**config.mk**
```make
export PLATFORM = asap7
export DESIGN_NAME = multicycle_main_control
export DESIGN_NICKNAME = d
export VERILOG_FILES = /design/src/rtl/riscv_ctrl_pkg.sv /design/src/rtl/multicycle_main_control.sv
export SDC_FILE = /design/constraint.sdc
export NUM_CORES = 1
export LEC_CHECK = 0
export BUFFER_PORTS_ARGS = -buffer_cell BUFx2_ASAP7_75t_R
export CORE_ASPECT_RATIO = 0.8
export CORE_MARGIN = 1
export CORE_UTILIZATION = 55
export CORNER = TC
export DETAILED_ROUTE_END_ITERATION = 8
export PLACE_DENSITY = 0.9
export SYNTH_ARGS = -nofsm -noshare
export SYNTH_HDL_FRONTEND = slang
export SYNTH_SLANG_ARGS = --single-unit
```
**constraint.sdc**
```tcl
# times in ps, capacitances in fF
create_clock -name clk -period 310 [get_ports clk]
set_input_delay 0 -clock clk [delete_from_list [all_inputs] [get_ports clk]]
set_output_delay 0 -clock clk [all_outputs]
set_load 2 [all_outputs]
```
**src/rtl/riscv_ctrl_pkg.sv**
```systemverilog
// Shared encodings for the multi-cycle RISC-V main control FSM:
// state codes, major opcodes and ALU operand-B select codes.
package riscv_ctrl_pkg;

  localparam logic [3:0] ST_FETCH   = 4'd0;
  localparam logic [3:0] ST_DECODE  = 4'd1;
  localparam logic [3:0] ST_EXEC_R  = 4'd2;
  localparam logic [3:0] ST_EXEC_I  = 4'd3;
  localparam logic [3:0] ST_ALU_WB  = 4'd4;
  localparam logic [3:0] ST_MEMADR  = 4'd5;
  localparam logic [3:0] ST_MEMRD   = 4'd6;
  localparam logic [3:0] ST_LOAD_WB = 4'd7;
  localparam logic [3:0] ST_MEMWR   = 4'd8;
  localparam logic [3:0] ST_BRANCH  = 4'd9;
  localparam logic [3:0] ST_ILLEGAL = 4'd10;

  typedef enum logic [3:0] {
    FETCH   = ST_FETCH,
    DECODE  = ST_DECODE,
    EXEC_R  = ST_EXEC_R,
    EXEC_I  = ST_EXEC_I,
    ALU_WB  = ST_ALU_WB,
    MEMADR  = ST_MEMADR,
    MEMRD   = ST_MEMRD,
    LOAD_WB = ST_LOAD_WB,
    MEMWR   = ST_MEMWR,
    BRANCH  = ST_BRANCH,
    ILLEGAL = ST_ILLEGAL
  } state_t;

  localparam logic [6:0] OP_RTYPE  = 7'b0110011;
  localparam logic [6:0] OP_IMM    = 7'b0010011;
  localparam logic [6:0] OP_LOAD   = 7'b0000011;
  localparam logic [6:0] OP_STORE  = 7'b0100011;
  localparam logic [6:0] OP_BRANCH = 7'b1100011;

  localparam logic [1:0] SRCB_RS2  = 2'b00;
  localparam logic [1:0] SRCB_FOUR = 2'b01;
  localparam logic [1:0] SRCB_IMM  = 2'b10;

endpackage

```
**src/rtl/multicycle_main_control.sv**
```systemverilog
// Moore main-control FSM for the multi-cycle RISC-V datapath with a retired-instruction counter.
// Optional feature: ILLEGAL_TRAP_EN makes illegal opcodes trap and halt until reset.
module multicycle_main_control
  import riscv_ctrl_pkg::*;
#(
  parameter int INSTRET_W = 32
) (
  input  logic                 clk,
  input  logic                 reset,
  input  logic [6:0]           opcode,
  input  logic                 zero,
  input  logic                 mem_ready,
  output logic                 mem_req,
  output logic                 mem_we,
  output logic                 IorD,
  output logic                 IRWrite,
  output logic                 PCWrite,
  output logic                 PCWriteCond,
  output logic                 PCSource,
  output logic                 ALUSrcA,
  output logic [1:0]           ALUSrcB,
  output logic                 ALUOp0,
  output logic                 ALUOp1,
  output logic                 MemtoReg,
  output logic                 RegWrite,
  output logic [INSTRET_W-1:0] instret,
  output logic                 trap
);

  state_t state, next_state;
  logic   retire;

  // The branch decision is made in the datapath via PCWriteCond & zero.
  logic unused_zero;
  assign unused_zero = zero;

  always_ff @(posedge clk or posedge reset) begin
    if (reset) state <= FETCH;
    else       state <= next_state;
  end

  always_comb begin
    next_state  = state;
    retire      = 1'b0;
    mem_req     = 1'b0;
    mem_we      = 1'b0;
    IorD        = 1'b0;
    IRWrite     = 1'b0;
    PCWrite     = 1'b0;
    PCWriteCond = 1'b0;
    PCSource    = 1'b0;
    ALUSrcA     = 1'b0;
    ALUSrcB     = SRCB_RS2;
    ALUOp0      = 1'b0;
    ALUOp1      = 1'b0;
    MemtoReg    = 1'b0;
    RegWrite    = 1'b0;
    unique case (state)
      FETCH: begin
        mem_req = 1'b1;
        ALUSrcB = SRCB_FOUR;
        if (mem_ready) begin
          IRWrite    = 1'b1;
          PCWrite    = 1'b1;
          next_state = DECODE;
        end
      end
      DECODE: begin
        ALUSrcB = SRCB_IMM;
        unique case (opcode)
          OP_RTYPE:           next_state = EXEC_R;
          OP_IMM:             next_state = EXEC_I;
          OP_LOAD, OP_STORE:  next_state = MEMADR;
          OP_BRANCH:          next_state = BRANCH;
          default:            next_state = ILLEGAL;
        endcase
      end
      EXEC_R: begin
        ALUSrcA    = 1'b1;
        ALUOp0     = 1'b1;
        next_state = ALU_WB;
      end
      EXEC_I: begin
        ALUSrcA    = 1'b1;
        ALUSrcB    = SRCB_IMM;
        ALUOp0     = 1'b1;
        next_state = ALU_WB;
      end
      ALU_WB: begin
        RegWrite   = 1'b1;
        retire     = 1'b1;
        next_state = FETCH;
      end
      MEMADR: begin
        ALUSrcA    = 1'b1;
        ALUSrcB    = SRCB_IMM;
        next_state = (opcode == OP_LOAD) ? MEMRD : MEMWR;
      end
      MEMRD: begin
        mem_req = 1'b1;
        IorD    = 1'b1;
        if (mem_ready) next_state = LOAD_WB;
      end
      LOAD_WB: begin
        RegWrite   = 1'b1;
        MemtoReg   = 1'b1;
        retire     = 1'b1;
        next_state = FETCH;
      end
      MEMWR: begin
        mem_req = 1'b1;
        mem_we  = 1'b1;
        IorD    = 1'b1;
        if (mem_ready) begin
          retire     = 1'b1;
          next_state = FETCH;
        end
      end
      BRANCH: begin
        ALUSrcA     = 1'b1;
        ALUOp1      = 1'b1;
        PCWriteCond = 1'b1;
        PCSource    = 1'b1;
        retire      = 1'b1;
        next_state  = FETCH;
      end
      ILLEGAL: begin
`ifdef ILLEGAL_TRAP_EN
        next_state = ILLEGAL;
`else
        retire     = 1'b1;
        next_state = FETCH;
`endif
      end
      default: next_state = FETCH;
    endcase
  end

  // Counter wraps naturally at 2^INSTRET_W.
  always_ff @(posedge clk or posedge reset) begin
    if (reset)       instret <= '0;
    else if (retire) instret <= instret + INSTRET_W'(1);
  end

`ifdef ILLEGAL_TRAP_EN
  // Set on entry so trap is visible in the first ILLEGAL cycle.
  logic trap_q;
  always_ff @(posedge clk or posedge reset) begin
    if (reset)                      trap_q <= 1'b0;
    else if (next_state == ILLEGAL) trap_q <= 1'b1;
  end
  assign trap = trap_q;
`else
  assign trap = 1'b0;
`endif

endmodule

```
# After elaboration in Yosys (flattened, before gate mapping)
# Index checks and enable logic that the tools add are counted.
# Widths: inputs -> output; s select.
[word_totals]
input_bits = 11
wordCells = 49
out_inout_bits = 47
regBits = 36
[op_classes]
add_sub_neg = 1
reduce_logical = 10
n_eq_ne = 18
muxes = 18
[op_table]
columns = ["op", "count"]
rows = [
  ["$add 32x1->32 const B", 1],
  ["$pmux 4 s6", 1],
  ["$eq 4x3->1 const B", 4],
  ["$mux 4", 4],
  ["$pmux 4 s4", 1],
  ["$eq 7x6->1 const B", 2],
  ["$eq 4x4->1 const B", 3],
  ["$mux 1", 10],
  ["$eq 4x2->1 const B", 2],
  ["$reduce_or 2->1", 4],
  ["$reduce_or 4->1", 2],
  ["$eq 7x2->1 const B", 1],
  ["$eq 7x5->1 const B", 1],
  ["$eq 7x7->1 const B", 1],
  ["$ne 2x2->1 const B", 3],
  ["$reduce_or 3->1", 2],
  ["$eq 4x1->1 const B", 1],
  ["$logic_not 4->1", 1],
  ["$pmux 2 s2", 1],
  ["$reduce_and 3->1", 1],
  ["$pmux 1 s2", 1],
]

# Longest topological paths before layout
# Gate-level depths: netlist of run 1.
[depth]
ltp_word = 4
ltp_mapped = 7

# Worst setup path after synthesis of run 1
# OpenSTA, ideal clock, no wires.
[synth_timing]
kind = "reg2reg"
from = "register instret[8]"
to = "register instret[22]"
setup_ps = 27.1
period_less_slack_ps = 295.7
stages_incl_launch_ff = 6
path_slack_ps = 14.3
arrival_time_ps = 268.6
t_required_ps = 282.9
path_cell_list = "DFFASRHQNx1 > OR4x1 > OR3x1 > OR3x2 > OR4x1 > XNOR2x1"
[synth_between]
elab_chain_len = 1
[synth_lines]
columns = ["element", "line", "source"]
rows = [
  ["start: declaration", "multicycle_main_control.sv:26", "output logic [INSTRET_W-1:0] instret,"],
  ["start signal: assignment", "multicycle_main_control.sv:142", "else if (retire) instret <= instret + INSTRET_W'(1);"],
  ["$add 32x1->32", "multicycle_main_control.sv:142", ""],
]
# No other way between the ends.
# A chain may end at the register's enable or synchronous reset.

# Final worst setup path of run 1
[layout_timing]
from = "register instret[2]"
to = "register instret[29]"
# Same word-level chain as after synthesis.

==> results.py, run 1 <==
metrics = {
    "outcome": {
        "status": "finished, final reports clean",
    },
    "global_routing": {
        "m2_usage_pct": 18.8,
        "grt_use_total_pct": 8.60,
        "grt_use_m3_pct": 17.2,
        "grt_pass1_wl_um": 1030,
        "grt_overflow": 0,
        "grt_max_degree": 37,
        "grt_pass1_vias": 2298,
        "grtUsagem4_pct": 2.77,
        "busiest_layer": "M2",
    },
    "floorplanning": {
        "core_um2": 54.2,
        "rows": 24,
        "dieArea_um2": 91.2,
        "die_w_um": 10.4,
        "dieHeight_um": 8.74,
        "start_util_pct": 57.6,
        "io_pins": 58,
    },
    "synthesis": {
        "yosysWarnings": 1,
        "synth.area.top_cells": "DFFASRHQNx1, XNOR2x2, OR4x1",
        "synthCells": 222,
        "synthDistinctLibCells": 25,
        "synth_top_area_cell": "DFFASRHQNx1",
        "ys_seq_area_share_pct": 43.7,
        "syn_avg_cell_area_um2": 0.141,
        "synth_top_area_share_pct": 43.7,
        "synth_seq_cells": 36,
        "synthesis.area_um2": 31.3,
    },
    "worst_setup_path": {
        "reg2reg_slack_ps": 14,
        "worstSetupEndpointType": "flop",
        "worstPathCellList": "OR4x1 -> OR3x1 -> BUFx3 -> OR5x1 -> XNOR2x2",
        "critical_path_class": "flop to flop",
        "crit_path_start_kind": "flop",
        "critical-path-top-delay-family": "simple AND/OR/NAND/NOR gates",
        "cp.required_ps": 346,
        "arrival_ps": 332,
        "crit_buf_inv": 1,
        "slowest_delay_ps": 68,
        "crit_slowest_cell": "DFFASRHQNx1",
        "crit_fanout": 24,
    },
    "timing": {
        "fmax_ghz": 3.37,
        "worst_clock_skew_ps": 6.35,
        "setup_viol": 0,
        "rsz0062_at_grt": "false",
        "finalCriticalPeriod_ps": 296,
        "slew_viol_final": 0,
        "period_share_pct": 95.6,
        "max_slew_margin_pct": 62.8,
        "hold_violations": 0,
        "worst_pin_slew_ps": 119,
        "setup_tns_ps": 0,
    },
    "final_layout": {
        "area_growth_pct": 26.3,
        "final_cell_mix": "BUFx2, INVx1, DFFASRHQNx1, TIEHIx1, OR4x1",
        "final_common_cell": "BUFx2",
        "drive_gt1_share_pct": 37.5,
        "finalNetCount": 336,
        "num_antenna_cells": 0,
        "final_cell_area_um2": 39.5,
    },
    "routing": {
        "ant_nets": 0,
        "drc": 0,
        "drt_iter0_drc": 27,
        "num_vias": 2380,
        "drt-wirelength-per-cell_um": 1.62,
        "dr.pass1.iters": 4,
        "vias_per_cell": 6.38,
        "drt_wl_total_um": 603,
    },
    "pwr": {
        "intPower_mw": 0.274,
        "ir_drop_mv": 3.72,
        "switchingPower_mw": 0.194,
        "p_seq_share_pct": 28.6,
        "p_leak_nw": 31.2,
        "p_clk_share_pct": 16.4,
        "p_per_area_nw_per_um2": 11900,
        "p_sw_share_pct": 41.4,
        "pwr-share-comb_pct": 55.0,
    },
    "worst_hold_path": {
        "hp-class": "input port to flop",
    },
    "cts": {
        "clk_latency_ps": 53,
        "clockBufferDepth": 2,
        "cts_max_level": 2,
        "cts_setup_buffers": 0,
        "clk_transition_reported_paths_ps": 31,
        "cts_made_buffers": 5,
        "root_buffer": "BUFx2",
        "cts.sinks": 36,
        "cts_tree": "done",
    },
    "place": {
        "place_hpwl_um": 462,
        "port-buffer-count": 55,
        "place.gp.congestion": 0.540,
        "placed_area_um2": 38.5,
    },
    "run": {
        "max_cap_violations": 0,
    },
}
Yosys cell counts:
cell type    instances
AND2x2               6
AND3x1               5
AND3x4               1
AND4x1               2
AO21x1               3
AO221x1              1
AOI21x1              3
BUFx2                8
BUFx3                4
DFFASRHQNx1         36
INVx1               44
NAND2x1              3
NOR2x1               1
OA211x2              3
OA21x2               4
OAI21x1              4
OR2x2                6
OR3x1               23
OR3x2                1
OR4x1               24
OR5x1                8
TIEHIx1              1
TIELOx1              1
XNOR2x1              9
XNOR2x2             21
cell type report:
| class | count | area (µm²) |
|---|---|---|
| fillers | 274 | 14.8 |
| multi-input cells | 128 | 14.7 |
| flip-flops and latches | 36 | 13.6 |
| repair buffers | 73 | 5.57 |
| inverters | 44 | 1.92 |
| tie cells | 37 | 1.62 |
| well taps | 48 | 1.40 |
| clock buffers | 7 | 0.642 |
through the flow:
step                      instances  setup slack [ps]  power [mW]  util [%]  hold slack, ps
after floorplan                 257              14.3       0.327         -            20.3
after global placement          361              22.8       0.388      70.9            42.4
after detailed placement        361              20.2       0.392      70.9            41.7
after CTS                       373              16.7       0.469      72.8            4.51
after global routing            373              7.20       0.487      72.8            2.17
final                           373              13.6       0.469      72.8            5.63
power groups by stage:
stage	clock network, mW	registers [mW]	logic (mW)
floorplan	0	0.144	0.183
global placement	0	0.137	0.251
detailed placement	0	0.137	0.254
CTS	0.0769	0.134	0.259
global route	0.0810	0.135	0.271
finish	0.0767	0.134	0.258
layer usage:
layer	wire length (µm)	part of all wire, %
M6	0	0
M3	298	49
M4	68	11
M5	34	5.6
M7	0	0
M2	202	33
registers in the layout (all words and copies together), names as in the netlist:
signal,cells
instret,32
state,4
worst register-to-register path: stages (launching register included):
cell	delay, ps
DFFASRHQNx1	68
OR4x1	56
OR3x1	35
BUFx3	35
OR5x1	56
XNOR2x2	31
what timing repair did:
| action | CTS | global route |
|---|---|---|
| gates resized for setup | 0 | 0 |
| hold endpoints to repair | 37 | 0 |
| hold buffers | 5 | 0 |
path summary, 6_finish.rpt:
| check | start | endpoint | depth (start not counted) |
|---|---|---|---|
| max | instret[2] | instret[29] | 5 |
| min | opcode[4] | state[2] | 4 |
| max reg2reg | instret[2] | instret[29] | 5 |
| min in group asynchronous | reset | instret[24] | 5 |
| min reg2reg | instret[30] | instret[30] | 2 |
| max in group asynchronous | reset | instret[0] | 5 |
cell families after synthesis:
logic type                count (synthesis)  share of synthesized area, %
buffers and inverters                    56                          9.14
other                                     2                         0.280
DFF                                      36                          43.7
xor gates and xnor gates                 30                          15.8
AOI/OAI and AO/OA                        18                          6.34
and+or+nand+nor                          80                          24.8
No activity file was read; power rests on OpenSTA's default activity.
==> run 2: changes to the inputs <==
--- a/config.mk
+++ b/config.mk
@@ -8,10 +8,10 @@
 export BUFFER_PORTS_ARGS = -buffer_cell BUFx2_ASAP7_75t_R
 export CORE_ASPECT_RATIO = 0.8
 export CORE_MARGIN = 1
-export CORE_UTILIZATION = 55
+export CORE_UTILIZATION = 49
 export CORNER = TC
 export DETAILED_ROUTE_END_ITERATION = 8
-export PLACE_DENSITY = 0.9
+export PLACE_DENSITY = 0.86
 export SYNTH_ARGS = -nofsm -noshare
 export SYNTH_HDL_FRONTEND = slang
 export SYNTH_SLANG_ARGS = --single-unit
==> constraint.sdc (replaced) <==
# times in ps, capacitances in fF
create_clock -name clk -period 240 [get_ports clk]
set_input_delay 0 -clock clk [delete_from_list [all_inputs] [get_ports clk]]
set_output_delay 0 -clock clk [all_outputs]
set_load 2 [all_outputs]
==> results.py, run 2 (synthesis gave the netlist of run 1 again) <==
metrics = {
    "final_layout": {
        "largest_reg_flops": 32,
        "fill_cells": 298,
        "final_cell_mix": "BUFx3, BUFx2, INVx1",
        "area_growth_pct": 43.6,
        "multi_input_area_um2": 15.2,
        "regArea_um2": 13.6,
        "final_common_cell": "BUFx3",
        "fin_cells": 423,
        "reg_top3": "instret (32), state (4)",
        "num_antenna_cells": 0,
        "largest-register": "instret",
        "finalNetCount": 384,
        "drive_gt1_share_pct": 46.1,
        "finish.utilization_pct": 72.2,
        "final_cell_area_um2": 44.9,
    },
    "timing": {
        "holdWs_ps": -0.635,
        "worst_slack_ps": -40.9,
        "max_slew_margin_pct": 65.4,
        "hold_violations": 3,
        "setup_viol": 39,
        "rsz0062_at_grt": "true",
        "fmax_ghz": 3.56,
        "slew_viol_final": 0,
        "period_share_pct": 117,
        "setup_tns_ps": -1193,
        "worst_pin_slew_ps": 111,
        "finalCriticalPeriod_ps": 281,
        "worst_clock_skew_ps": 5.36,
    },
    "routing": {
        "dr.pass1.iters": 5,
        "drt_wl_total_um": 710,
        "ant_nets": 0,
        "num_vias": 2605,
        "vias_per_cell": 6.16,
        "drt_iter0_drc": 51,
        "drt-wirelength-per-cell_um": 1.68,
        "drc": 0,
    },
    "pwr": {
        "p_leak_nw": 41.3,
        "p_clk_share_pct": 9.8,
        "p_sw_share_pct": 38.3,
        "intPower_mw": 0.462,
        "ir_drop_mv": 4.79,
        "p_per_area_nw_per_um2": 16700,
        "pwr-share-comb_pct": 67.1,
        "p_seq_share_pct": 23.1,
        "switchingPower_mw": 0.287,
        "p_total_mw": 0.748,
    },
    "worst_hold_path": {
        "hp-class": "input port to async pin",
    },
    "global_routing": {
        "grt_use_total_pct": 8.60,
        "grt_pass1_wl_um": 1130,
        "grt_max_degree": 37,
        "grtUsagem4_pct": 3.26,
        "busiest_layer": "M2",
        "m2_usage_pct": 18.8,
        "grt_overflow": 0,
        "grt_use_m3_pct": 17.5,
        "grt_pass1_vias": 2479,
    },
    "place": {
        "dp.cells": 391,
        "dpl_worst_slack_ps": -39.9,
        "port-buffer-count": 55,
        "placed_area_um2": 41.0,
        "place.gp.congestion": 0.534,
        "place_hpwl_um": 506,
    },
    "cts": {
        "cts_tree": "done",
        "cts_made_buffers": 5,
        "root_buffer": "BUFx2",
        "clk_latency_ps": 51,
        "clk_transition_reported_paths_ps": 28,
        "clockBufferDepth": 2,
        "cts.sinks": 36,
        "cts_max_level": 2,
    },
    "floorplanning": {
        "dieArea_um2": 99.9,
        "rows": 26,
        "start_util_pct": 50.3,
        "dieHeight_um": 9.14,
        "core_um2": 62.2,
        "die_w_um": 10.9,
        "io_pins": 58,
    },
    "worst_setup_path": {
        "cp.required_ps": 274,
        "worstPathCellList": "BUFx3 -> XNOR2x1 -> AND3x4 -> AOI21x1 -> BUFx6f -> OR5x1 -> XNOR2x2",
        "crit_slowest_cell": "DFFASRHQNx1",
        "rr_worst_depth": 7,
        "crit_fanout": 10,
        "arrival_ps": 315,
        "critical_path_class": "flop to flop",
        "worstSetupEndpointType": "flop",
        "crit_path_start_kind": "flop",
        "slowest_delay_ps": 70,
    },
    "outcome": {
        "violations": "negative hold slack, negative setup slack",
        "status": "finished with violations",
    },
    "run": {
        "max_cap_violations": 0,
    },
}
[run 2: cell type report]
| type | count | share of cell area, % |
|---|---|---|
| Sequential cell | 36 | 30.4 |
| Clock buffer | 5 | 0.812 |
| Tie cell | 37 | 3.61 |
| Timing Repair Buffer | 120 | 23.6 |
| Inverter | 44 | 4.32 |
| Tap cell | 52 | 3.38 |
| Multi-Input combinational cell | 129 | 33.9 |
[run 2: layer usage]
| metal | wire length (µm) | share of wire (%) |
|---|---|---|
| M2 | 238 | 34 |
| M3 | 352 | 50 |
| M4 | 96 | 14 |
| M5 | 23 | 3.2 |
| M6 | 0 | 0 |
| M7 | 0 | 0 |
[run 2: worst paths after layout]
| path | slack (ps) | to | from |
|---|---|---|---|
| setup / recovery | -41 | instret[31] | state[1] |
| hold / removal | -0.6 | instret[7] | reset |
| setup reg to reg | -41 | instret[31] | state[1] |
| hold reg to reg | 71 | instret[30] | instret[30] |
| max in group asynchronous | 208 | instret[23] | reset |
| min in group clk | 4 | state[0] | opcode[5] |
[run 2: repair_timing]
item / in CTS / in global routing
setup endpoints to repair: 42 / 48
endpoints found under the hold margin: 37 / 0
hold buffers: 4 / 0
setup buffers: 10 / 10
cloned: 4 / 0
gates resized for setup: 24 / 16
pin swaps: 11 / 17
[run 2: critical path: cells and delay by family, from the launching register on]
kind                      cells  cell delay, ps
buffers and inverters         2              54
and+or+nand+nor               2              71
DFF                           1              70
AOI/OAI and AO/OA             1              18
xor gates and xnor gates      2              52
[run 2: power by group through the flow]
stage               clock network (mW)  logic (mW)  registers [mW]
global placement                     0       0.381           0.177
detailed placement                   0       0.385           0.177
finish                          0.0732       0.502           0.173
floorplan                            0       0.247           0.187
global route                    0.0784       0.520           0.174
CTS                             0.0741       0.457           0.173
==> run 3: changes to the inputs <==
--- a/config.mk
+++ b/config.mk
@@ -5,13 +5,14 @@
 export SDC_FILE = /design/constraint.sdc
 export NUM_CORES = 1
 export LEC_CHECK = 0
+export ABC_AREA = 1
 export BUFFER_PORTS_ARGS = -buffer_cell BUFx2_ASAP7_75t_R
 export CORE_ASPECT_RATIO = 0.8
 export CORE_MARGIN = 1
-export CORE_UTILIZATION = 49
+export CORE_UTILIZATION = 52
 export CORNER = TC
 export DETAILED_ROUTE_END_ITERATION = 8
-export PLACE_DENSITY = 0.86
+export PLACE_DENSITY = 0.87
 export SYNTH_ARGS = -nofsm -noshare
 export SYNTH_HDL_FRONTEND = slang
 export SYNTH_SLANG_ARGS = --single-unit
==> results.py, run 3 <==
metrics = {
    "routing": {
        "wl_m4_um": 116,
        "drt_iter0_drc": 68,
        "vias_per_cell": 6.15,
        "dr.pass1.iters": 4,
        "top_layer_used": "M5",
        "drt-m2-wl_um": 361,
        "drc": 0,
        "m3_length_um": 586,
        "ant_nets": 0,
        "num_vias": 3543,
        "drt_wl_total_um": 1110,
        "drt-wirelength-per-cell_um": 1.92,
    },
    "synthesis": {
        "syn_avg_cell_area_um2": 0.127,
        "synthArstFlopShare_pct": 100,
        "synthesis.area_um2": 43.0,
        "ys_seq_area_share_pct": 31.7,
        "synth_seq_cells": 36,
        "synthFlopType": "DFFASRHQNx1",
        "synthCells": 339,
        "yosysWarnings": 1,
        "synth_top_area_share_pct": 31.7,
        "synthDistinctLibCells": 30,
        "synth_commonest_cells": "NOR2x1, NAND2x1, INVx1",
        "synthMostInstantiatedCell": "NOR2x1",
        "synth_top_area_cell": "DFFASRHQNx1",
        "synth.area.top_cells": "DFFASRHQNx1, NOR2x1, NAND2x1",
    },
    "worst_setup_path": {
        "crit_fanout": 6,
        "arrival_ps": 317,
        "cp.required_ps": 277,
        "worstSetupEndpointType": "flop",
        "crit_path_start_kind": "flop",
        "critical_path_class": "flop to flop",
    },
    "run": {
        "max_cap_violations": 0,
    },
    "global_routing": {
        "grt_overflow": 0,
        "grt_pass1_vias": 3544,
        "grt_max_degree": 37,
        "grt_pass1_wl_um": 1670,
        "grt_use_total_pct": 10.8,
    },
    "timing": {
        "period_share_pct": 117,
        "slew_viol_final": 0,
        "setup_viol": 47,
        "worst_slack_ps": -40.0,
        "fmax_ghz": 3.57,
        "finalCriticalPeriod_ps": 280,
        "worst_pin_slew_ps": 135,
        "setup_tns_ps": -1319,
        "rsz0062_at_grt": "true",
        "holdWs_ps": 1.16,
        "hold_violations": 0,
        "max_slew_margin_pct": 57.9,
        "worst_clock_skew_ps": 5.14,
    },
    "pwr": {
        "p_total_mw": 1.19,
        "intPower_mw": 0.663,
        "p_leak_nw": 59.8,
        "ir_drop_mv": 6.69,
        "switchingPower_mw": 0.530,
        "p_clk_share_pct": 8.7,
        "p_seq_share_pct": 19.3,
        "pwr-share-comb_pct": 72.0,
        "p_sw_share_pct": 44.4,
        "p_per_area_nw_per_um2": 19400,
    },
    "floorplanning": {
        "core_um2": 79.1,
        "die_w_um": 12.2,
        "io_pins": 58,
        "start_util_pct": 54.4,
        "dieHeight_um": 10.1,
        "dieArea_um2": 123,
        "rows": 29,
    },
    "final_layout": {
        "fill_cells": 364,
        "largest-register": "instret",
        "final_cell_area_um2": 61.4,
        "final_cell_mix": "BUFx3, BUFx2, NOR2x1",
        "num_antenna_cells": 0,
        "final_common_cell": "BUFx3",
        "reg_top3": "instret (32), state (4)",
        "regArea_um2": 13.6,
        "area_growth_pct": 42.9,
        "largest_reg_flops": 32,
        "multi_input_area_um2": 28.0,
        "drive_gt1_share_pct": 45.2,
        "finalNetCount": 528,
    },
    "place": {
        "placed_area_um2": 55.1,
        "port-buffer-count": 55,
        "place.gp.congestion": 0.545,
        "place_hpwl_um": 759,
    },
    "cts": {
        "cts_made_buffers": 5,
        "clk_latency_ps": 55,
        "cts.sinks": 36,
        "clockBufferDepth": 2,
        "root_buffer": "BUFx2",
        "cts_tree": "done",
        "clk_transition_reported_paths_ps": 35,
        "cts_max_level": 2,
    },
    "outcome": {
        "status": "finished with violations",
        "violations": "negative setup slack",
    },
    "worst_hold_path": {
        "hp-class": "input port to async pin",
    },
}
[run 3: area by class of cell]
class	instances	share of cell area (%)
clock buffers	8	1.12
inverters	51	3.89
multi-input cells	241	45.6
flip-flops and latches	36	22.2
well taps	58	2.75
tie cells	37	2.63
repair buffers	145	21.8
[run 3: worst max-delay path: stages (launching register included)]
cell,delay (ps)
DFFASRHQNx1,86
AND2x4,36
NAND3x1,25
NAND3x2,29
BUFx6f,28
INVx5,9
BUFx3,19
NAND2x1,10
NAND2x1,15
[run 3: path summary, 6_finish.rpt]
| check | from | endpoint | slack (ps) | cells past startpoint |
|---|---|---|---|---|
| setup / recovery | state[1] | instret[25] | -40 | 8 |
| hold / removal | reset | instret[27] | 1 | 5 |
| setup reg to reg | state[1] | instret[25] | -40 | 8 |
| hold reg to reg | instret[31] | instret[31] | 76 | 3 |
| max in group asynchronous | reset | state[2] | 190 | 5 |
| min in group clk | opcode[2] | state[3] | 2 | 5 |
[run 3: metal layers]
layer,vias to the layer above,GRT usage [%]
M1,1344,-
M2,1897,22.3
M3,244,23.6
M4,58,3.01
M5,0,3.20
M6,0,0
M7,-,0
[run 3: kinds of logic after synthesis]
group / synth area share (%)
XOR/XNOR: 9.36
buffers and inverters: 8.07
flip-flops: 31.7
AO/OA/AOI/OAI: 8.68
other: 0.203
AND/OR/NAND/NOR: 41.9
[run 3: through the flow]
stage / utilization (%) / worst slack, ps / cells
floorplan: - / -24.1 / 374
CTS: 75.4 / -29.1 / 565
finish: 77.7 / -40.0 / 576
detailed placement: 69.6 / -30.5 / 539
global route: 77.7 / -49.6 / 576
global placement: 69.6 / -23.8 / 539
[run 3: power groups by stage]
stage	combinational [mW]	sequential, mW	clock, mW
after global placement	0.618	0.235	0
after detailed placement	0.628	0.236	0
after CTS	0.756	0.229	0.102
after floorplan	0.449	0.240	0
final	0.859	0.231	0.104
after global routing	0.885	0.233	0.109
[run 3: timing repair]
| action | 4_1_cts | 5_1_grt |
|---|---|---|
| gates resized for setup | 48 | 19 |
| hold buffers | 10 | 0 |
| pin swaps | 14 | 4 |
| setup buffers | 8 | 11 |
| gates cloned | 1 | 0 |
| setup endpoints to repair | 46 | 48 |
| hold endpoints to repair | 40 | 0 |
